This run uses the ASAP7 PDK with modified .lib files. The gates' delay, capacitance and power values were changed, so the results differ from those of the original ASAP7. The other PDK files (.lef, .gds, wire RC) are unchanged.

[src/rtl/axi_pkg.sv]
// Shared AXI encodings and controller state type for the read burst controller.
package axi_pkg;

  typedef enum logic [1:0] {
    BURST_FIXED = 2'b00,
    BURST_INCR  = 2'b01,
    BURST_WRAP  = 2'b10,
    BURST_RSVD  = 2'b11
  } burst_e;

  typedef enum logic {
    ST_IDLE  = 1'b0,
    ST_BURST = 1'b1
  } ctrl_state_e;

  localparam logic [1:0] RESP_OKAY   = 2'b00;
  localparam logic [1:0] RESP_SLVERR = 2'b10;

  // WRAP bursts are only legal for 2, 4, 8 or 16 beats.
  function automatic logic wrap_len_ok(input logic [7:0] len);
    return len inside {8'd1, 8'd3, 8'd7, 8'd15};
  endfunction

endpackage

[src/rtl/sync_fifo.sv]
// Single-clock FIFO with registered storage; head entry is visible on dout_o
// whenever empty_o is low.
module sync_fifo #(
  parameter int WIDTH = 8,
  parameter int DEPTH = 16
) (
  input  logic             clock,
  input  logic             reset,
  input  logic             push_i,
  input  logic [WIDTH-1:0] din_i,
  input  logic             pop_i,
  output logic [WIDTH-1:0] dout_o,
  output logic             empty_o
);

  localparam int AW = $clog2(DEPTH);
  localparam logic [AW:0] PTR_ONE = {{AW{1'b0}}, 1'b1};

  logic [WIDTH-1:0] mem_q [DEPTH];
  logic [WIDTH-1:0] mem_d [DEPTH];
  logic [AW:0]      wr_q, wr_d;
  logic [AW:0]      rd_q, rd_d;

  assign empty_o = (wr_q == rd_q);
  assign dout_o  = mem_q[rd_q[AW-1:0]];

  always_comb begin
    mem_d = mem_q;
    wr_d  = wr_q;
    rd_d  = rd_q;
    if (push_i) begin
      mem_d[wr_q[AW-1:0]] = din_i;
      wr_d = wr_q + PTR_ONE;
    end
    if (pop_i && !empty_o) begin
      rd_d = rd_q + PTR_ONE;
    end
  end

  always_ff @(posedge clock) begin
    if (reset) begin
      wr_q <= '0;
      rd_q <= '0;
    end else begin
      wr_q <= wr_d;
      rd_q <= rd_d;
    end
  end

  // Storage needs no reset: pointers alone define what is valid.
  always_ff @(posedge clock) begin
    mem_q <= mem_d;
  end

endmodule

[src/rtl/axi_rd_burst_ctrl.sv]
// AXI4 read burst controller: expands AR bursts into per-beat RAM reads and
// returns RAM data on the R channel through a credit-limited response buffer.
module axi_rd_burst_ctrl
  import axi_pkg::*;
#(
  parameter int WIDTH = 32,
  parameter int ADDRS = 32,
  parameter int IDS   = 4,
  parameter int DEPTH = 16
) (
  input  logic             clock,
  input  logic             reset,
  input  logic             axi_arvalid_i,
  output logic             axi_arready_o,
  input  logic [ADDRS-1:0] axi_araddr_i,
  input  logic [IDS-1:0]   axi_arid_i,
  input  logic [7:0]       axi_arlen_i,
  input  logic [1:0]       axi_arburst_i,
  output logic             axi_rvalid_o,
  input  logic             axi_rready_i,
  output logic             axi_rlast_o,
  output logic [1:0]       axi_rresp_o,
  output logic [IDS-1:0]   axi_rid_o,
  output logic [WIDTH-1:0] axi_rdata_o,
  output logic             ram_rden_o,
  output logic [ADDRS-1:0] ram_addr_o,
  input  logic             ram_accept_i,
  input  logic             ram_valid_i,
  input  logic             ram_error_i,
  input  logic [WIDTH-1:0] ram_rddata_i,
  output logic             proto_err_o
);

  // state    | meaning
  // ST_IDLE  | waiting for an AR handshake, arready high
  // ST_BURST | one RAM request per beat until the last one is accepted

  localparam int BYTES = WIDTH / 8;
  localparam int CW    = $clog2(DEPTH) + 1;
  localparam int TAG_W = IDS + 2;
  localparam int RSP_W = WIDTH + IDS + 3;

  localparam logic [ADDRS-1:0] STEP      = ADDRS'(BYTES);
  localparam logic [ADDRS-1:0] BEAT_MASK = ADDRS'(BYTES - 1);
  localparam logic [ADDRS-1:0] ADDR_ONE  = ADDRS'(1);
  localparam logic [CW-1:0]    CREDIT_MAX = CW'(DEPTH);
  localparam logic [CW-1:0]    CREDIT_ONE = CW'(1);

  ctrl_state_e      state_q, state_d;
  logic [ADDRS-1:0] addr_q, addr_d;
  logic [IDS-1:0]   id_q, id_d;
  logic [7:0]       len_q, len_d;
  logic [7:0]       beats_q, beats_d;
  burst_e           burst_q, burst_d;
  logic             err_q, err_d;
  logic [CW-1:0]    credit_q, credit_d;
  logic             proto_err_q, proto_err_d;

  logic             take;
  logic             r_hs;
  logic             tag_empty;
  logic [TAG_W-1:0] tag_din, tag_dout;
  logic             rsp_empty, rsp_push;
  logic [RSP_W-1:0] rsp_din, rsp_dout;
  logic [ADDRS-1:0] wrap_mask, addr_inc, addr_next;
  logic [IDS-1:0]   tag_id;
  logic             tag_last, tag_err;

  assign axi_arready_o = (state_q == ST_IDLE);
  assign ram_rden_o    = (state_q == ST_BURST) && (credit_q != '0);
  assign ram_addr_o    = addr_q;
  assign proto_err_o   = proto_err_q;

  assign take = ram_rden_o & ram_accept_i;
  assign r_hs = axi_rvalid_o & axi_rready_i;

  assign wrap_mask = (ADDRS'(len_q) + ADDR_ONE) * STEP - ADDR_ONE;
  assign addr_inc  = addr_q + STEP;

  always_comb begin
    case (burst_q)
      BURST_FIXED: addr_next = addr_q;
      BURST_WRAP:  addr_next = (addr_q & ~wrap_mask) | (addr_inc & wrap_mask);
      default:     addr_next = addr_inc;
    endcase
  end

  always_comb begin
    state_d = state_q;
    addr_d  = addr_q;
    id_d    = id_q;
    len_d   = len_q;
    beats_d = beats_q;
    burst_d = burst_q;
    err_d   = err_q;
    case (state_q)
      ST_IDLE: begin
        if (axi_arvalid_i) begin
          state_d = ST_BURST;
          addr_d  = axi_araddr_i & ~BEAT_MASK;
          id_d    = axi_arid_i;
          len_d   = axi_arlen_i;
          beats_d = axi_arlen_i;
          burst_d = BURST_INCR;
          err_d   = 1'b0;
          case (burst_e'(axi_arburst_i))
            BURST_FIXED: burst_d = BURST_FIXED;
            BURST_INCR:  burst_d = BURST_INCR;
            BURST_WRAP: begin
              if (wrap_len_ok(axi_arlen_i)) begin
                burst_d = BURST_WRAP;
              end else begin
                err_d = 1'b1;
              end
            end
            default: err_d = 1'b1;
          endcase
        end
      end
      ST_BURST: begin
        if (take) begin
          if (beats_q == 8'd0) begin
            state_d = ST_IDLE;
          end else begin
            beats_d = beats_q - 8'd1;
            addr_d  = addr_next;
          end
        end
      end
      default: state_d = ST_IDLE;
    endcase
  end

  // A credit is one buffer slot reserved from request issue until the R pop.
  always_comb begin
    credit_d = credit_q;
    if (take && !r_hs) begin
      credit_d = credit_q - CREDIT_ONE;
    end else if (!take && r_hs) begin
      credit_d = credit_q + CREDIT_ONE;
    end
  end

  assign proto_err_d = proto_err_q | (ram_valid_i & tag_empty);

  always_ff @(posedge clock) begin
    if (reset) begin
      state_q     <= ST_IDLE;
      addr_q      <= '0;
      id_q        <= '0;
      len_q       <= '0;
      beats_q     <= '0;
      burst_q     <= BURST_FIXED;
      err_q       <= 1'b0;
      credit_q    <= CREDIT_MAX;
      proto_err_q <= 1'b0;
    end else begin
      state_q     <= state_d;
      addr_q      <= addr_d;
      id_q        <= id_d;
      len_q       <= len_d;
      beats_q     <= beats_d;
      burst_q     <= burst_d;
      err_q       <= err_d;
      credit_q    <= credit_d;
      proto_err_q <= proto_err_d;
    end
  end

  assign tag_din = {id_q, (beats_q == 8'd0), err_q};
  assign {tag_id, tag_last, tag_err} = tag_dout;

  sync_fifo #(
    .WIDTH(TAG_W),
    .DEPTH(DEPTH)
  ) u_tag_fifo (
    .clock  (clock),
    .reset  (reset),
    .push_i (take),
    .din_i  (tag_din),
    .pop_i  (ram_valid_i),
    .dout_o (tag_dout),
    .empty_o(tag_empty)
  );

  // Returns with nothing in flight have no tag and are dropped here.
  assign rsp_push = ram_valid_i & ~tag_empty;
  assign rsp_din  = {ram_rddata_i, tag_id, tag_last,
                     (ram_error_i | tag_err) ? RESP_SLVERR : RESP_OKAY};

  sync_fifo #(
    .WIDTH(RSP_W),
    .DEPTH(DEPTH)
  ) u_rsp_fifo (
    .clock  (clock),
    .reset  (reset),
    .push_i (rsp_push),
    .din_i  (rsp_din),
    .pop_i  (r_hs),
    .dout_o (rsp_dout),
    .empty_o(rsp_empty)
  );

  assign axi_rvalid_o = ~rsp_empty;
  assign {axi_rdata_o, axi_rid_o, axi_rlast_o, axi_rresp_o} = rsp_dout;

endmodule
[config.mk]
export PLATFORM = asap7
export DESIGN_NAME = axi_rd_burst_ctrl
export DESIGN_NICKNAME = d
export VERILOG_FILES = /design/src/rtl/axi_pkg.sv /design/src/rtl/sync_fifo.sv /design/src/rtl/axi_rd_burst_ctrl.sv
export SDC_FILE = /design/constraint.sdc
export NUM_CORES = 1
export LEC_CHECK = 0
export BUFFER_PORTS_ARGS = -buffer_cell BUFx4_ASAP7_75t_R
export CORE_MARGIN = 1
export CORE_UTILIZATION = 45
export CORNER = TC
export DETAILED_ROUTE_END_ITERATION = 7
export GPL_ROUTABILITY_DRIVEN = 0
export GPL_TIMING_DRIVEN = 0
export PLACE_DENSITY = 0.72
export RECOVER_POWER = 50
export SYNTH_ARGS = -nofsm -noshare
export SYNTH_HDL_FRONTEND = slang
export SYNTH_SLANG_ARGS = --single-unit
export TC_NLDM_LIB_FILES = /design/modified/asap7sc7p5t_AO_RVT_TT_nldm_211120.lib /design/modified/asap7sc7p5t_INVBUF_RVT_TT_nldm_220122.lib /design/modified/asap7sc7p5t_OA_RVT_TT_nldm_211120.lib /design/modified/asap7sc7p5t_SIMPLE_RVT_TT_nldm_211120.lib /design/modified/asap7sc7p5t_SEQ_RVT_TT_nldm_220123.lib
[constraint.sdc]
# times in ps, capacitances in fF
create_clock -name clock -period 480 [get_ports clock]
set_input_delay 96 -clock clock [delete_from_list [all_inputs] [get_ports clock]]
set_output_delay 96 -clock clock [all_outputs]
set_load 5 [all_outputs]
[asap7_excerpts/config.mk]
# Some lines of asap7/config.mk
# The design's config.mk overrides what is set with ?=.
export DONT_USE_CELLS          = *x1p*_ASAP7* *xp*_ASAP7*
export DONT_USE_CELLS          += SDF* ICG*
export IO_PLACER_H             ?= M4
export IO_PLACER_V             ?= M5
export PLACE_DENSITY ?= 0.60
export MIN_ROUTING_LAYER       ?= M2
export MIN_CLK_ROUTING_LAYER   ?= M4
export MAX_ROUTING_LAYER       ?= M7
[asap7_excerpts/tech.lef]
# Some lines of asap7/lef/asap7_tech_1x_201209.lef
LAYER M2
  TYPE ROUTING ;
  DIRECTION HORIZONTAL ;
  WIDTH 0.018 ;
  PITCH 0.045 0.036 ;
END M2
LAYER M3
  TYPE ROUTING ;
  DIRECTION VERTICAL ;
  PITCH 0.036 ;
  WIDTH 0.018 ;
END M3
LAYER M4
  TYPE ROUTING ;
  DIRECTION HORIZONTAL ;
  PITCH 0.048 ;
  WIDTH 0.024 ;
END M4
LAYER M5
  TYPE ROUTING ;
  DIRECTION VERTICAL ;
  PITCH 0.048 ;
  WIDTH 0.024 ;
END M5
LAYER M6
  TYPE ROUTING ;
  DIRECTION HORIZONTAL ;
  PITCH 0.064 ;
  WIDTH 0.032 ;
END M6
LAYER M7
  TYPE ROUTING ;
  DIRECTION VERTICAL ;
  PITCH 0.064 ;
  WIDTH 0.032 ;
  TYPE ROUTING ;
  DIRECTION VERTICAL ;
END M7
# Some lines of asap7/lef/asap7sc7p5t_28_R_1x_220121a.lef
SITE asap7sc7p5t
  CLASS CORE ;
  SIZE 0.054 BY 0.270 ;
END asap7sc7p5t
[asap7_excerpts/setRC.tcl]
# Some lines of asap7/setRC.tcl
# kohm/um and fF/um, for estimates until the routed wires are extracted.
set_layer_rc -layer M2 -resistance 4.62311E-02 -capacitance 1.84542E-01
set_layer_rc -layer M3 -resistance 3.63251E-02 -capacitance 1.53955E-01
set_layer_rc -layer M4 -resistance 2.03083E-02 -capacitance 1.89434E-01
set_layer_rc -layer M5 -resistance 1.93005E-02 -capacitance 1.71593E-01
set_layer_rc -layer M6 -resistance 1.18619E-02 -capacitance 1.76146E-01
set_layer_rc -layer M7 -resistance 1.25311E-02 -capacitance 1.47030E-01
set_wire_rc -signal -resistance 3.23151E-02 -capacitance 1.73323E-01
set_wire_rc -clock -resistance 5.13971E-02 -capacitance 1.44549E-01
[asap7_excerpts/modified/cells.lib]
/* modified .lib (not the original values) */
/* Excerpt of the modified library that the flow read. Cells: for some kinds of gate, the type with
   the most total area after synthesis (run 1). Some cells of the worst setup path after synthesis
   (run 1) are included. Some of that path's arcs have their delay table, with only the index points
   near the path's slews and loads. Where several tables fit an arc's edges, the slowest sets its
   delay; tables that set no delay on this path are left out. The other tables are samples, cut to
   their first index points. All files have the units and conditions of the first. Other cells,
   attributes and tables are omitted. */
/* /design/modified/asap7sc7p5t_AO_RVT_TT_nldm_211120.lib (modified) */
library (asap7sc7p5t_AO_RVT_TT_nldm_211120) {
  delay_model : table_lookup;
  capacitive_load_unit (1,ff);
  leakage_power_unit : "1pW";
  time_unit : "1ps";
  voltage_unit : "1V";
  nom_voltage : 0.7;
  lu_table_template (delay_template_7x7_x1) {
    variable_1 : input_net_transition;
    variable_2 : total_output_net_capacitance;
  }
  cell (AO21x1_ASAP7_75t_R) {
    area : 0.08748;
    leakage_power () {
      value : 259.653;
    }
    pin (Y) {
      direction : output;
      function : "(A1 * A2) + (B)";
      max_capacitance : 46.08;
      timing () {
        related_pin : "B";
        timing_sense : positive_unate;
        timing_type : combinational;
        when : "(!A1 * A2)";
        cell_fall (delay_template_7x7_x1) {
          index_1 ("10, 20, 40");
          index_2 ("1.44, 2.88, 5.76, 11.52");
          values ( \
            "16.5725, 20.0464, 26.4337, 38.8372", \
            "18.2481, 21.7277, 28.1198, 40.5268", \
            "21.1696, 24.7058, 31.1301, 43.5514" \
          );
        }
      }
    }
    pin (A1) {
      direction : input;
      capacitance : 0.606067;
    }
    pin (A2) {
      direction : input;
      capacitance : 0.621322;
    }
    pin (B) {
      direction : input;
      capacitance : 0.622103;
    }
  }
}
/* /design/modified/asap7sc7p5t_INVBUF_RVT_TT_nldm_220122.lib (modified) */
library (asap7sc7p5t_INVBUF_RVT_TT_nldm_211120) {
  lu_table_template (delay_template_7x7_x1) {
    variable_1 : input_net_transition;
    variable_2 : total_output_net_capacitance;
  }
  cell (BUFx2_ASAP7_75t_R) {
    area : 0.0729;
    leakage_power () {
      value : 192.361;
    }
    pin (Y) {
      direction : output;
      function : "A";
      max_capacitance : 92.16;
      timing () {
        related_pin : "A";
        timing_sense : positive_unate;
        timing_type : combinational;
        cell_rise (delay_template_7x7_x1) {
          index_1 ("5, 10, 20");
          index_2 ("1.44, 2.88, 5.76, 11.52, 23.04");
          values ( \
            "13.8827, 16.6007, 21.4986, 30.8755, 49.388", \
            "15.3399, 18.0009, 22.9885, 32.3096, 50.8017", \
            "17.9882, 20.6672, 25.5434, 34.8623, 53.3927" \
          );
        }
      }
    }
    pin (A) {
      direction : input;
      capacitance : 0.427423;
    }
  }
  cell (INVx1_ASAP7_75t_R) {
    area : 0.04374;
    leakage_power () {
      value : 86.97;
    }
    pin (Y) {
      direction : output;
      function : "!A";
      max_capacitance : 46.08;
      timing () {
        related_pin : "A";
        timing_sense : negative_unate;
        timing_type : combinational;
        cell_rise (delay_template_7x7_x1) {
          index_1 ("5, 10, 20");
          index_2 ("0.72, 1.44");
          values ( \
            "4.21336, 6.00316", \
            "5.30661, 7.0857", \
            "7.07185, 9.31385" \
          );
        }
      }
    }
    pin (A) {
      direction : input;
      capacitance : 0.626127;
    }
  }
}
/* /design/modified/asap7sc7p5t_OA_RVT_TT_nldm_211120.lib (modified) */
library (asap7sc7p5t_OA_RVT_TT_nldm_211120) {
  lu_table_template (delay_template_7x7_x1) {
    variable_1 : input_net_transition;
    variable_2 : total_output_net_capacitance;
  }
  power_lut_template (power_template_7x7_x1) {
    variable_1 : input_transition_time;
    variable_2 : total_output_net_capacitance;
  }
  cell (OA211x2_ASAP7_75t_R) {
    area : 0.11664;
    pin (Y) {
      direction : output;
      function : "(A1 * B * C) + (A2 * B * C)";
      max_capacitance : 92.16;
      timing () {
        related_pin : "B";
        timing_sense : positive_unate;
        timing_type : combinational;
        when : "(A1 * A2 * C)";
        cell_fall (delay_template_7x7_x1) {
          index_1 ("5, 10, 20");
          index_2 ("1.44, 2.88, 5.76");
          values ( \
            "35.4409, 39.4901, 45.9825", \
            "37.2038, 41.2869, 47.741", \
            "40.5372, 44.6006, 51.0984" \
          );
        }
      }
    }
    pin (A1) {
      direction : input;
      capacitance : 0.375831;
    }
    pin (A2) {
      direction : input;
      capacitance : 0.398019;
    }
    pin (B) {
      direction : input;
      capacitance : 0.303235;
    }
    pin (C) {
      direction : input;
      capacitance : 0.31143;
    }
  }
  cell (OA21x2_ASAP7_75t_R) {
    area : 0.10206;
    leakage_power () {
      value : 280.959;
    }
    pin (Y) {
      direction : output;
      function : "(A1 * B) + (A2 * B)";
      max_capacitance : 92.16;
      internal_power () {
        related_pin : "B";
        when : "(!A1 * A2)";
        rise_power (power_template_7x7_x1) {
          index_1 ("5, 10, 20");
          index_2 ("1.44, 2.88");
          values ( \
            "0.121859, 0.127747", \
            "0.119261, 0.124972", \
            "0.116325, 0.118969" \
          );
        }
      }
    }
    pin (A1) {
      direction : input;
      capacitance : 0.427107;
    }
    pin (A2) {
      direction : input;
      capacitance : 0.450366;
    }
    pin (B) {
      direction : input;
      capacitance : 0.440944;
    }
  }
}
/* /design/modified/asap7sc7p5t_SIMPLE_RVT_TT_nldm_211120.lib (modified) */
library (asap7sc7p5t_SIMPLE_RVT_TT_nldm_211120) {
  lu_table_template (delay_template_7x7_x1) {
    variable_1 : input_net_transition;
    variable_2 : total_output_net_capacitance;
  }
  power_lut_template (power_template_7x7_x1) {
    variable_1 : input_transition_time;
    variable_2 : total_output_net_capacitance;
  }
  cell (AND2x2_ASAP7_75t_R) {
    area : 0.08748;
    leakage_power () {
      value : 241.155;
    }
    pin (Y) {
      direction : output;
      function : "(A * B)";
      max_capacitance : 92.16;
      timing () {
        related_pin : "A";
        timing_sense : positive_unate;
        timing_type : combinational;
        cell_rise (delay_template_7x7_x1) {
          index_1 ("5, 10, 20");
          index_2 ("1.44, 2.88");
          values ( \
            "11.9692, 14.1763", \
            "12.7153, 14.9157", \
            "14.1372, 16.3339" \
          );
        }
      }
    }
    pin (A) {
      direction : input;
      capacitance : 0.449493;
    }
    pin (B) {
      direction : input;
      capacitance : 0.489479;
    }
  }
  cell (FAx1_ASAP7_75t_R) {
    area : 0.20412;
    leakage_power () {
      value : 265.236;
    }
    pin (CON) {
      direction : output;
      function : "(!A * !B) + (!A * !CI) + (!B * !CI)";
      max_capacitance : 46.08;
      timing () {
        related_pin : "A";
        timing_sense : negative_unate;
        timing_type : combinational;
        cell_rise (delay_template_7x7_x1) {
          index_1 ("5, 10, 20");
          index_2 ("0.72, 1.44");
          values ( \
            "17.6807, 22.8672", \
            "19.1534, 24.3895", \
            "21.7887, 27.0182" \
          );
        }
      }
    }
    pin (SN) {
      direction : output;
      function : "(A * B * !CI) + (A * !B * CI) + (!A * B * CI) + (!A * !B * !CI)";
      max_capacitance : 46.08;
    }
    pin (A) {
      direction : input;
      capacitance : 1.64426;
    }
    pin (B) {
      direction : input;
      capacitance : 1.79704;
    }
    pin (CI) {
      direction : input;
      capacitance : 1.34501;
    }
  }
  cell (NAND2x1_ASAP7_75t_R) {
    area : 0.08748;
    leakage_power () {
      value : 139.59;
    }
    pin (Y) {
      direction : output;
      function : "(!A) + (!B)";
      max_capacitance : 46.08;
      timing () {
        related_pin : "B";
        timing_sense : negative_unate;
        timing_type : combinational;
        cell_fall (delay_template_7x7_x1) {
          index_1 ("20, 40, 80");
          index_2 ("0.72, 1.44, 2.88");
          values ( \
            "10.318, 13.2399, 17.9232", \
            "13.0327, 17.0682, 23.3988", \
            "16.1409, 21.6018, 30.3206" \
          );
        }
      }
      internal_power () {
        related_pin : "B";
        rise_power (power_template_7x7_x1) {
          index_1 ("5, 10");
          index_2 ("0.72, 1.44, 2.88");
          values ( \
            "0.188078, 0.19556, 0.201619", \
            "0.180679, 0.186541, 0.193321" \
          );
        }
      }
    }
    pin (A) {
      direction : input;
      capacitance : 0.891165;
    }
    pin (B) {
      direction : input;
      capacitance : 0.891298;
    }
  }
  cell (NOR2x1_ASAP7_75t_R) {
    area : 0.08748;
    leakage_power () {
      value : 146.892;
    }
    pin (Y) {
      direction : output;
      function : "(!A * !B)";
      max_capacitance : 46.08;
      timing () {
        related_pin : "A";
        timing_sense : negative_unate;
        timing_type : combinational;
        cell_rise (delay_template_7x7_x1) {
          index_1 ("5, 10");
          index_2 ("0.72, 1.44, 2.88");
          values ( \
            "5.88756, 7.66735, 11.1736", \
            "6.84139, 8.63524, 12.1597" \
          );
        }
      }
    }
    pin (A) {
      direction : input;
      capacitance : 0.811102;
    }
    pin (B) {
      direction : input;
      capacitance : 0.823916;
    }
  }
  cell (OR3x1_ASAP7_75t_R) {
    area : 0.08748;
    leakage_power () {
      value : 191.646;
    }
    pin (Y) {
      direction : output;
      function : "(A) + (B) + (C)";
      max_capacitance : 46.08;
      timing () {
        related_pin : "C";
        timing_sense : positive_unate;
        timing_type : combinational;
        cell_fall (delay_template_7x7_x1) {
          index_1 ("10, 20");
          index_2 ("0.72, 1.44");
          values ( \
            "31.1092, 34.9578", \
            "33.3439, 37.1871" \
          );
        }
      }
    }
    pin (A) {
      direction : input;
      capacitance : 0.597424;
    }
    pin (B) {
      direction : input;
      capacitance : 0.558593;
    }
    pin (C) {
      direction : input;
      capacitance : 0.558881;
    }
  }
  cell (TIELOx1_ASAP7_75t_R) {
    area : 0.04374;
    leakage_power () {
      value : 2.68206;
    }
    pin (L) {
      direction : output;
      function : "0";
    }
  }
  cell (XOR2x2_ASAP7_75t_R) {
    area : 0.16038;
    leakage_power () {
      value : 366.121;
    }
    pin (Y) {
      direction : output;
      function : "(A * !B) + (!A * B)";
      max_capacitance : 92.16;
      timing () {
        related_pin : "A";
        timing_sense : positive_unate;
        timing_type : combinational;
        when : "!B";
        cell_rise (delay_template_7x7_x1) {
          index_1 ("5, 10, 20");
          index_2 ("1.44, 2.88");
          values ( \
            "25.533, 29.8633", \
            "26.8701, 31.1975", \
            "29.3494, 33.6566" \
          );
        }
      }
    }
    pin (A) {
      direction : input;
      capacitance : 0.745878;
    }
    pin (B) {
      direction : input;
      capacitance : 0.787345;
    }
  }
}
/* /design/modified/asap7sc7p5t_SEQ_RVT_TT_nldm_220123.lib (modified) */
library (asap7sc7p5t_SEQ_RVT_TT_nldm_220123) {
  lu_table_template (delay_template_7x7) {
    variable_1 : input_net_transition;
    variable_2 : total_output_net_capacitance;
  }
  power_lut_template (passive_power_template_7x1) {
    variable_1 : input_transition_time;
  }
  cell (DFFHQNx1_ASAP7_75t_R) {
    area : 0.2916;
    leakage_power () {
      value : 487.042;
    }
    pin (QN) {
      direction : output;
      function : "IQN";
      max_capacitance : 46.08;
      timing () {
        related_pin : "CLK";
        timing_sense : non_unate;
        timing_type : rising_edge;
        cell_rise (delay_template_7x7) {
          index_1 ("5, 10");
          index_2 ("0.72, 1.44");
          values ( \
            "29.5379, 32.6079", \
            "30.6251, 33.6985" \
          );
        }
      }
    }
    pin (CLK) {
      direction : input;
      capacitance : 0.43201;
      internal_power () {
        when : "(!D * !QN)";
        fall_power (passive_power_template_7x1) {
          index_1 ("5, 10");
          values ( \
            "0.418901, 0.416396" \
          );
        }
      }
    }
    pin (D) {
      direction : input;
      capacitance : 0.508528;
    }
    ff (IQN,IQNN) {
      clocked_on : "CLK";
      next_state : "!D";
    }
  }
}
# results with the modified .lib
# --- Yosys cells after proc, flatten, opt, wreduce, memory -nomap -nowiden ---
# Index checks and enable logic that the tools add are counted.
word_totals:
  output_inout_bits: 75
  inputBits: 85
  wordCells: 144
  register_bits: 802
classes:
  n_mux: 32
  bitwise: 17
  n_eq_ne: 13
  n_lt_le_gt_ge: 6
  reduce_logical: 21
  n_addsub: 10
op_table:
  columns: ["op", "count"]
  rows:
  - ["$bwmux 624", 1]
  - ["$bmux 39 s4", 1]
  - ["$demux 39 s4", 1]
  - ["$pmux 32 s2", 2]
  - ["$mux 39", 3]
  - ["$bwmux 96", 1]
  - ["$mux 32", 3]
  - ["$and 32x32->32", 2]
  - ["$add 32x3->32 const B", 1]
  - ["$not 32->32", 1]
  - ["$or 32x32->32", 1]
  - ["$add 5x1->5 const B", 5]
  - ["$bmux 6 s4", 1]
  - ["$demux 6 s4", 1]
  - ["$mux 8", 3]
  - ["$ge 5x5->1 const B", 4]
  - ["$not 4->5", 4]
  - ["$mux 6", 3]
  - ["$pmux 8 s2", 1]
  - ["$sub 11x1->12 const B", 1]
  - ["$eq 5x5->1", 2]
  - ["$lt 5x1->1 const B", 2]
  - ["$mux 5", 2]
  - ["$add 8x1->9 const B", 1]
  - ["28 further kinds", 52]

# --- Logic depth before layout (Yosys ltp) ---
# Gate-level depths: netlist (run 1).
logic_depth:
  word_depth: 9
  depth_mapped: 12
  mapped_depth_nobuf: 10

# --- By module ---
# Synthesis (run 1) repeated with hierarchy kept, for this count alone.
hier_totals:
  hier_cells: 4394
  hier_area_um2: 552.334
modules_own_cells:
  columns: ["mod", "instances", "cells_each", "area_per_inst_um2", "seq_area_each_um2"]
  rows:
  - ["sync_fifo at u_rsp_fifo", 1, 3301, 417.586, 184.874]
  - ["sync_fifo at u_tag_fifo", 1, 567, 73.192, 30.910]
  - ["axi_rd_burst_ctrl", 1, 526, 61.557, 17.496]

# --- Least setup slack after synthesis (run 1) ---
# No wires, ideal clock.
synth_path:
  path_type: "flip-flop to output port"
  startpoint: "register u_rsp_fifo.rd_q[0]"
  endpoint: "output port axi_rdata_o[10]"
  t_arrival_ps: 230.3
  path_buffers: 3
  required_ps: 384.0
  slack_ps: 153.7
  stages_incl_launch_ff: 9
  path_cell_list: "DFFHQNx1 BUFx2 BUFx3 BUFx2 NAND2x1 OA211x2 OR3x1 OA211x2 AO21x1"
synth_between:
  elab_chain_cells: 4
synth_rtl:
  columns: ["element", "line", "text"]
  rows:
  - ["start, declared", "sync_fifo.sv:22", "logic [AW:0] rd_q, rd_d;"]
  - ["start signal, assigned", "sync_fifo.sv:46", "rd_q <= rd_d;"]
  - ["$not 4->5 (implied by the code)", "sync_fifo.sv:25", "assign dout_o = mem_q[rd_q[AW-1:0]];"]
  - ["$bmux 39 s4", "sync_fifo.sv:25", null]
  - ["$mux 39 (implied by the code) (2 in a row)", "sync_fifo.sv:25", null]
  - ["end, declared", "axi_rd_burst_ctrl.sv:24", "output logic [WIDTH-1:0] axi_rdata_o,"]
# No other way between the ends. The select of a mux whose other input is x is not followed.

# --- Worst setup path in the final report (run 1) ---
layout_path:
  startpoint: "register u_rsp_fifo.rd_q[0]"
  endpoint: "output port axi_rid_o[2]"
layout_between:
  elab_chain_cells: 4
layout_rtl:
  columns: ["element", "line", "text"]
  rows:
  - ["$not 4->5 (implied by the code)", "sync_fifo.sv:25", null]
  - ["$bmux 39 s4", "sync_fifo.sv:25", null]
  - ["$mux 39 (implied by the code) (2 in a row)", "sync_fifo.sv:25", null]
  - ["end, declared", "axi_rd_burst_ctrl.sv:23", "output logic [IDS-1:0] axi_rid_o,"]
# No other way between the ends. The select of a mux whose other input is x is not followed.

# --- Cells and area after synthesis (run 1), for the excerpt's cell types ---
synth_cells_by_type:
  columns: ["lib_cell", "count", "total_area_um2"]
  rows:
  - ["DFFHQNx1", 784, 228.614]
  - ["NAND2x1", 746, 65.260]
  - ["OA21x2", 461, 47.050]
  - ["OA211x2", 340, 39.658]
  - ["AO21x1", 421, 36.829]
  - ["BUFx2", 405, 29.524]
  - ["INVx1", 398, 17.409]
  - ["AND2x2", 180, 15.746]
  - ["NOR2x1", 168, 14.697]
  - ["OR3x1", 151, 13.209]
  - ["XOR2x2", 14, 2.245]
  - ["FAx1", 1, 0.204]
  - ["TIELOx1", 1, 0.044]
  - ["types not in the excerpt (23)", 399, 41.393]
  - ["all cells", 4469, 551.882]

# --- Slew, load and delay along the worst setup path after synthesis (run 1) ---
# No wires, ideal clock.
synth_path_start:
  path_type: "flip-flop to output port"
  launch_clk_at_ps: 0.0
synth_path_arcs:
  columns: ["lib_cell", "arc", "edge_in_out", "input_transition_ps", "load_cap_fF", "cell_delay_ps"]
  rows:
  - ["DFFHQNx1", "CLK to QN", "rise to rise", 0.0, 0.43, 27.2]
  - ["BUFx2", "A to Y", "rise to rise", 9.5, 4.05, 19.9]
  - ["BUFx3", "A to Y", "rise to rise", 17.6, 4.27, 19.4]
  - ["BUFx2", "A to Y", "rise to rise", 13.7, 8.91, 29.0]
  - ["NAND2x1", "B to Y", "rise to fall", 34.4, 0.30, 10.1]
  - ["OA211x2", "B to Y", "fall to fall", 11.4, 0.56, 35.2]
  - ["OR3x1", "C to Y", "fall to fall", 12.7, 0.30, 29.5]
  - ["OA211x2", "B to Y", "fall to fall", 9.8, 0.62, 34.8]
  - ["AO21x1", "B to Y", "fall to fall", 12.9, 5.00, 25.2]
synth_path_end:
  t_arrival_ps: 230.3
  required_ps: 384.0
  slack_ps: 153.7

# results with the modified .lib
==> impl_results.md, run 1 <==
* Leakage at 1090 nW
* Post-synth cell types at 36
* Sequential share of the synthesized area at 0.414
* Total inserted antenna cells at 0
* GR peak layer: M2
* Levels on crit path at 8
* Share of total power in the clock network at 0.261
* Buf/Inv on CP at 4
* Worst path top cell family by delay: buffers and inverters
* Largest family of logic cells by synthesized area: compound AO/OA/AOI/OAI gates
* Worst stage delay on the critical path at between 50 and 60 ps
* Most common cell type on the critical path: BUFx2
* Wire length on M2 at 5770 µm
* R2R cell count at 9
* Hold depth at 1
* Starting DRT DRC Count at 1133
* Core area at 1220 µm²
* Final setup violation count at 0
* Post-CTS Setup Bufs at 0
* Total power at roughly 4.3 mW
* DR DRC count at 0
* CP Cell Sequence: BUFx2 -> BUFx2 -> BUFx2 -> OA211x2 -> OR3x1 -> OA21x2 -> AO21x1 -> BUFx4
* CTS buffer count at 49
* Area grow syn2layout at 7.94%
* CTS tree: built
* Number of synthesized register bits at 784
* Syn Inst Count at 4469
* Logic pwr share at 0.326
* HPWL after DPL at 12400 µm
* Boundary pin count at 160
* Compound-Gate Fraction of Synth Area at 0.252
* CP Launch Type: flop
* Adder-cell share of the synthesized area at 0.000370
* WL M4 at 3010 µm
* Die area at ~1400 µm²
* CTS Buffer Depth at 3
* Die X at approximately 37 µm
* Worst skew pair latency at about 84 ps
* Pin count of the biggest net entering global routing at 23
* Mapped Area at roughly 550 µm²
* Layout Nets at ~4.8k
* Die Span Y at 37.0 µm
* Type of the most critical hold path: flop to flop
* Critical path fanouts, max at 10
* RR Startpoint: u_tag_fifo.rd_q[1]
* CP max stage cell: OA211x2
* Antenna Nets Post-Route at 0
* GR Util M2 at 0.338
* Final hold violations at 0
* Vias in the first global route at 36.6k
* XOR/XNOR Fraction of Synth Area at 0.00785
* Fin cells at 5036
* Clock transition at path regs at 13 ps
* CP endpoint kind: primary output
* Placed Cells incl. Taps at 4947
* Syn Area/Cell at 0.123 µm²
* Switching fraction of total power at 0.375
* P_sw at 1.63 mW
* Int Power at 2.71 mW
* Peak VDD IR at about 3900 µV
* Remaining global-route overflow at 0
* Sequential share of power at 0.413
* Pwr/cell area at 7270 nW/µm²
* Ys flop type: DFFHQNx1
* Max_slew headroom at 0.731
* WL M3 at 8520 µm
* M4 usage at 0.0626
* H-tree depth at 2
* Fmax at 2110 MHz
* Root Driver: BUFx8
* Async S/R FF share, synth at 0
* Critical path type: flop to primary output
* Outcome: completed
* Total Routed Length at 18000 µm
* GR Util M3 at 0.310
* Worst-Margin Slew at around 86 ps
* Starting Density at 0.453
* Max-slew violations at 0
* Proportion of layout cells with a drive suffix above 1 at 0.363
* Yosys warning total at 1
* Hold-fix buffers, CTS at 0
* Avg Vias per Cell at around 8.6
* Gates resized, CTS repair at 0
* Final worst path period share at 0.987
* CP startpoint: u_rsp_fifo.rd_q[0]
* Row cnt at 129
* DR vias at 43.6k
* Total GRT Usage at 0.153
* Maxcap violations at 0
* Worst Path Required at 384 ps
* Port-buffer cells at 153
* DR WL/cell at between 3 and 4 µm
* Simple-gate portion of the synthesized area at 0.238
* Hold Startpoint: u_tag_fifo.mem_q[83]
* Final clock skew at 12.6 ps
* First-pass GRT wire length at 24600 µm
* CTS sink count at 784
* Worst path arrival time at 378 ps
* Pre-Repair DR Iteration Count at 6
* Fin crit period at 474 ps
==> synthesized netlist by cell type, types with 4 or more instances <==
cell,n,area share
AND3x1,153,0.024
XOR2x2,14,0.0041
OR2x2,39,0.0062
XNOR2x2,13,0.0038
OA21x2,461,0.085
OA211x2,340,0.072
NOR2x1,168,0.027
BUFx3,13,0.0021
OR5x1,12,0.0025
AND2x2,180,0.029
BUFx2,405,0.053
AND5x1,4,0.00085
NAND2x1,746,0.12
DFFHQNx1,784,0.41
AO221x1,5,0.0013
AO21x1,421,0.067
OAI21x1,26,0.0055
OR3x1,151,0.024
AO32x1,25,0.0053
AND4x1,6,0.0011
OR4x1,26,0.0048
AOI21x1,61,0.013
INVx1,398,0.032
==> metrics by stage <==
| stage | hold WS, ps | util | cell area [µm²] | TNS, ps | setup WS [ps] |
|---|---|---|---|---|---|
| CTS | 31.8 | 0.489 | 596 | 0 | 2.67 |
| detailed placement | 31.8 | 0.473 | 577 | 0 | 86.9 |
| global route | 32.9 | 0.489 | 596 | -0.177 | -0.177 |
| floorplan | 30.5 | - | 552 | 0 | 154 |
| global placement | 31.2 | 0.473 | 577 | 0 | 87.5 |
| finish | 31.8 | 0.489 | 596 | 0 | 6.39 |
==> power groups by stage <==
stage / Clock, mW / Sequential, mW / Combinational [mW]
2_1_floorplan: 0 / 1.81 / 1.04
3_3_place_gp: 0 / 1.82 / 1.38
5_1_grt: 1.17 / 1.80 / 1.46
6_report: 1.13 / 1.79 / 1.41
4_1_cts: 1.12 / 1.79 / 1.40
3_5_place_dp: 0 / 1.83 / 1.39
==> sequential cells by signal (all words and copies together), names as in the netlist <==
signal            cells
beats_q               8
burst_q               2
credit_q              5
err_q                 1
id_q                  4
len_q                 8
proto_err_o           1
ram_addr_o           30
state_q               1
u_rsp_fifo.mem_q    608
u_rsp_fifo.rd_q       5
u_rsp_fifo.wr_q       5
u_tag_fifo.mem_q     96
u_tag_fifo.rd_q       5
u_tag_fifo.wr_q       5
==> metal layers <==
| metal | vias up | share of wire |
|---|---|---|
| M2 | 23874 | 0.32 |
| M7 | - | 0 |
| M1 | 15211 | - |
| M3 | 3988 | 0.47 |
| M6 | 0 | 0.0014 |
| M4 | 471 | 0.17 |
| M5 | 14 | 0.037 |
==> cells in the final DEF (no fill, tap or decap), drive strengths merged, types with 3 or more instances in the layout <==
master  synthesis  final
DFFHQN        784    784
NAND2         746    746
BUF           421    631
OA21          461    461
INV           398    429
AO21          421    421
OA211         340    340
AND2          180    180
NOR2          168    168
AND3          153    153
OR3           152    152
AOI21          61     61
OR2            39     39
OAI21          26     26
OR4            26     26
AO32           25     25
XOR2           14     14
XNOR2          13     13
OR5            12     12
AND4            6      6
AO221           5      5
AND5            4      4
TIELO           1      3
==> cell type report <==
type                            count  area [µm²]
Fill cell                        6329         623
Multi-Input combinational cell   2865         275
Sequential cell                   784         229
Buffer                            421        30.9
Inverter                          398        17.4
Clock buffer                       57        16.1
Timing Repair Buffer              153        15.6
Tap cell                          323        9.42
Clock inverter                     32        2.74
Tie cell                            3       0.131
==> cells by family after synthesis <==
kind of cell             count (synthesis)
flip-flops                             784
AO/OA/AOI/OAI                         1349
buffers and inverters                  819
XOR/XNOR                                27
AND/OR/NAND/NOR                       1488
adder cells (fa/ha/maj)                  1
other                                    1
==> path summary, 6_finish.rpt <==
path / to / slack [ps]
setup / recovery: axi_rid_o[2] / 6
hold / removal: u_tag_fifo.mem_q[83] / 32
hold reg to reg: u_tag_fifo.mem_q[83] / 32
setup reg to reg: u_rsp_fifo.mem_q[84] / 79
(Power assumes the default switching activity.)
==> run 2, diff against run 1 <==
==> constraint.sdc (replaced) <==
# times in ps, capacitances in fF
create_clock -name clock -period 480 [get_ports clock]
set_input_delay 48 -clock clock [delete_from_list [all_inputs] [get_ports clock]]
set_output_delay 48 -clock clock [all_outputs]
set_load 5 [all_outputs]
# results with the modified .lib
==> impl_results.md, run 2 (synthesis results as in run 1) <==
* Largest register FFs at ~610
* CTS buffer count at 49
* R2R cell count at 9
* Buf/Inv on CP at 5
* Final Core Density at 0.491
* RR Endpoint: u_rsp_fifo.mem_q[84]
* Pwr/cell area at 7250 nW/µm²
* CTS tree: built
* Setup TNS Final at 0 ps
* Area grow syn2layout at 8.41%
* Filler cells at between 6k and 7k
* Clock transition at path regs at approximately 14 ps
* Outcome: completed
* Pin count of the biggest net entering global routing at 23
* RR Startpoint: u_tag_fifo.rd_q[1]
* Fin crit period at 440 ps
* First-pass GRT wire length at 24600 µm
* CTS Buffer Depth at 3
* Avg Vias per Cell at approximately 8.6
* Port-buffer cells at 153
* CP Cell Sequence: BUFx2 -> BUFx2 -> BUFx2 -> BUFx2 -> OA211x2 -> OA21x2 -> AO21x1 -> AO21x1 -> BUFx4
* Fmax at 2270 MHz
* Starting DRT DRC Count at 1163
* Gates resized, CTS repair at 0
* Worst-Margin Slew at about 88 ps
* Final worst path period share at 0.916
* CP Launch Type: flop
* Row cnt at 129
* Worst stage delay on the critical path at 55 ps
* Die Span Y at around 37 µm
* Most common cell type on the critical path: BUFx2
* Post-CTS Setup Bufs at 0
* Max_slew headroom at 0.725
* DR vias at 43.8k
* Placed Cells incl. Taps at 4947
* Worst Hold End: u_rsp_fifo.mem_q[14]
* Worst skew pair latency at 85 ps
* Total GRT Usage at 0.153
* Remaining global-route overflow at 0
* Vias in the first global route at about 37k
* CP endpoint kind: primary output
* Maxcap violations at 0
* H-tree depth at 2
* Most common cell after layout, fill and taps aside: DFFHQNx1
* Leakage at 1090 nW
* Pre-Repair DR Iteration Count at 4
* Boundary pin count at 160
* Area occupied by multi-input gates at 275 µm²
* Hold depth at 3
* Total inserted antenna cells at 0
* Most frequent cells in the layout: 784 x DFFHQNx1, 746 x NAND2x1, 461 x OA21x2
* Worst Path Required at 432 ps
* Peak VDD IR at 3900 µV
* Antenna Nets Post-Route at 0
* Layout Nets at 4798
* Register with the most flip-flops: u_rsp_fifo.mem_q
* Final setup violation count at 0
* Fin cells at 5073
* Max-slew violations at 0
* Worst path top cell family by delay: buffers and inverters
* Unrepaired setup endpoints after global routing: no
* Critical path type: flop to primary output
* Root Driver: BUFx8
* R2R setup slack at 78 ps
* Core area at roughly 1200 µm²
* Proportion of layout cells with a drive suffix above 1 at 0.368
* Die area at 1370 µm²
* Starting Density at 0.453
* Hold Startpoint: ram_rddata_i[7]
* Register area at 229 µm²
* HPWL after DPL at 12400 µm
* Die X at 37.0 µm
* Critical path fanouts, max at 10
* CP max stage cell: OA211x2
* DR WL/cell at 3.55 µm
* Worst path arrival time at 392 ps
* Total Routed Length at around 18000 µm
* Type of the most critical hold path: primary input to flop
* DR DRC count at 0
* Final hold violations at 0
* CTS sink count at between 700 and 800
* Final clock skew at between 10 and 15 ps
==> run 2: area by class of cell <==
class | count | share of cell area
Sequential cell | 784 | 0.382
Tie cell | 3 | 0.000219
Buffer | 421 | 0.0515
Multi-Input combinational cell | 2865 | 0.459
Inverter | 398 | 0.0291
Tap cell | 323 | 0.0157
Clock buffer | 57 | 0.0269
Clock inverter | 32 | 0.00458
Timing Repair Buffer | 190 | 0.0306
==> run 2: tightest hold or removal path, delay by kind of cell <==
family	cells	cell delay, ps
compound gates	1	11
buf+inv	1	22
simple gates	1	11
==> run 2: worst max path at each step <==
stage / slack (ps) / depth (start not counted) / startpoint / endpoint
after detailed placement: 101 / 9 / u_tag_fifo.rd_q[1] / u_rsp_fifo.mem_q[79]
final: 40 / 9 / u_rsp_fifo.rd_q[0] / axi_rdata_o[18]
after floorplan: 163 / 7 / ram_addr_o[4] / ram_addr_o[30]
after global routing: 33 / 9 / u_rsp_fifo.rd_q[0] / axi_rdata_o[18]
after global placement: 105 / 9 / u_tag_fifo.rd_q[1] / u_rsp_fifo.mem_q[79]
after CTS: 51 / 9 / u_rsp_fifo.rd_q[0] / axi_rdata_o[18]
==> run 2: repair_timing <==
| item | in CTS | in global routing |
|---|---|---|
| endpoints found under the hold margin | 86 | 3 |
| endpoints found under the setup margin | 0 | 0 |
| hold buffers | 34 | 3 |
==> run 2: layer usage <==
metal / vias up / part of all wire / global-route usage / wire (µm)
M1: 15285 / - / - / -
M6: 0 / 0.0015 / 0.000683 / 27
M2: 23962 / 0.32 / 0.338 / 5760
M7: - / 0 / 0 / 0
M4: 454 / 0.17 / 0.0625 / 3010
M5: 24 / 0.037 / 0.0347 / 660
M3: 4044 / 0.47 / 0.312 / 8560
==> run 2: report_power, final <==
| group | switching [mW] | internal (mW) |
|---|---|---|
| combinational | 0.806 | 0.606 |
| sequential | 0.126 | 1.66 |
| clock | 0.695 | 0.438 |
==> run 2: metrics by stage <==
stage / hold WS [ps] / area, µm² / total power, mW / setup WS, ps
CTS: 0.196 / 598 / 4.31 / 50.7
finish: 3.35 / 598 / 4.34 / 40.2
global placement: 31.2 / 577 / 3.21 / 105
detailed placement: 31.8 / 577 / 3.22 / 101
global route: 0.622 / 598 / 4.43 / 33.0
floorplan: 30.5 / 552 / 2.86 / 163
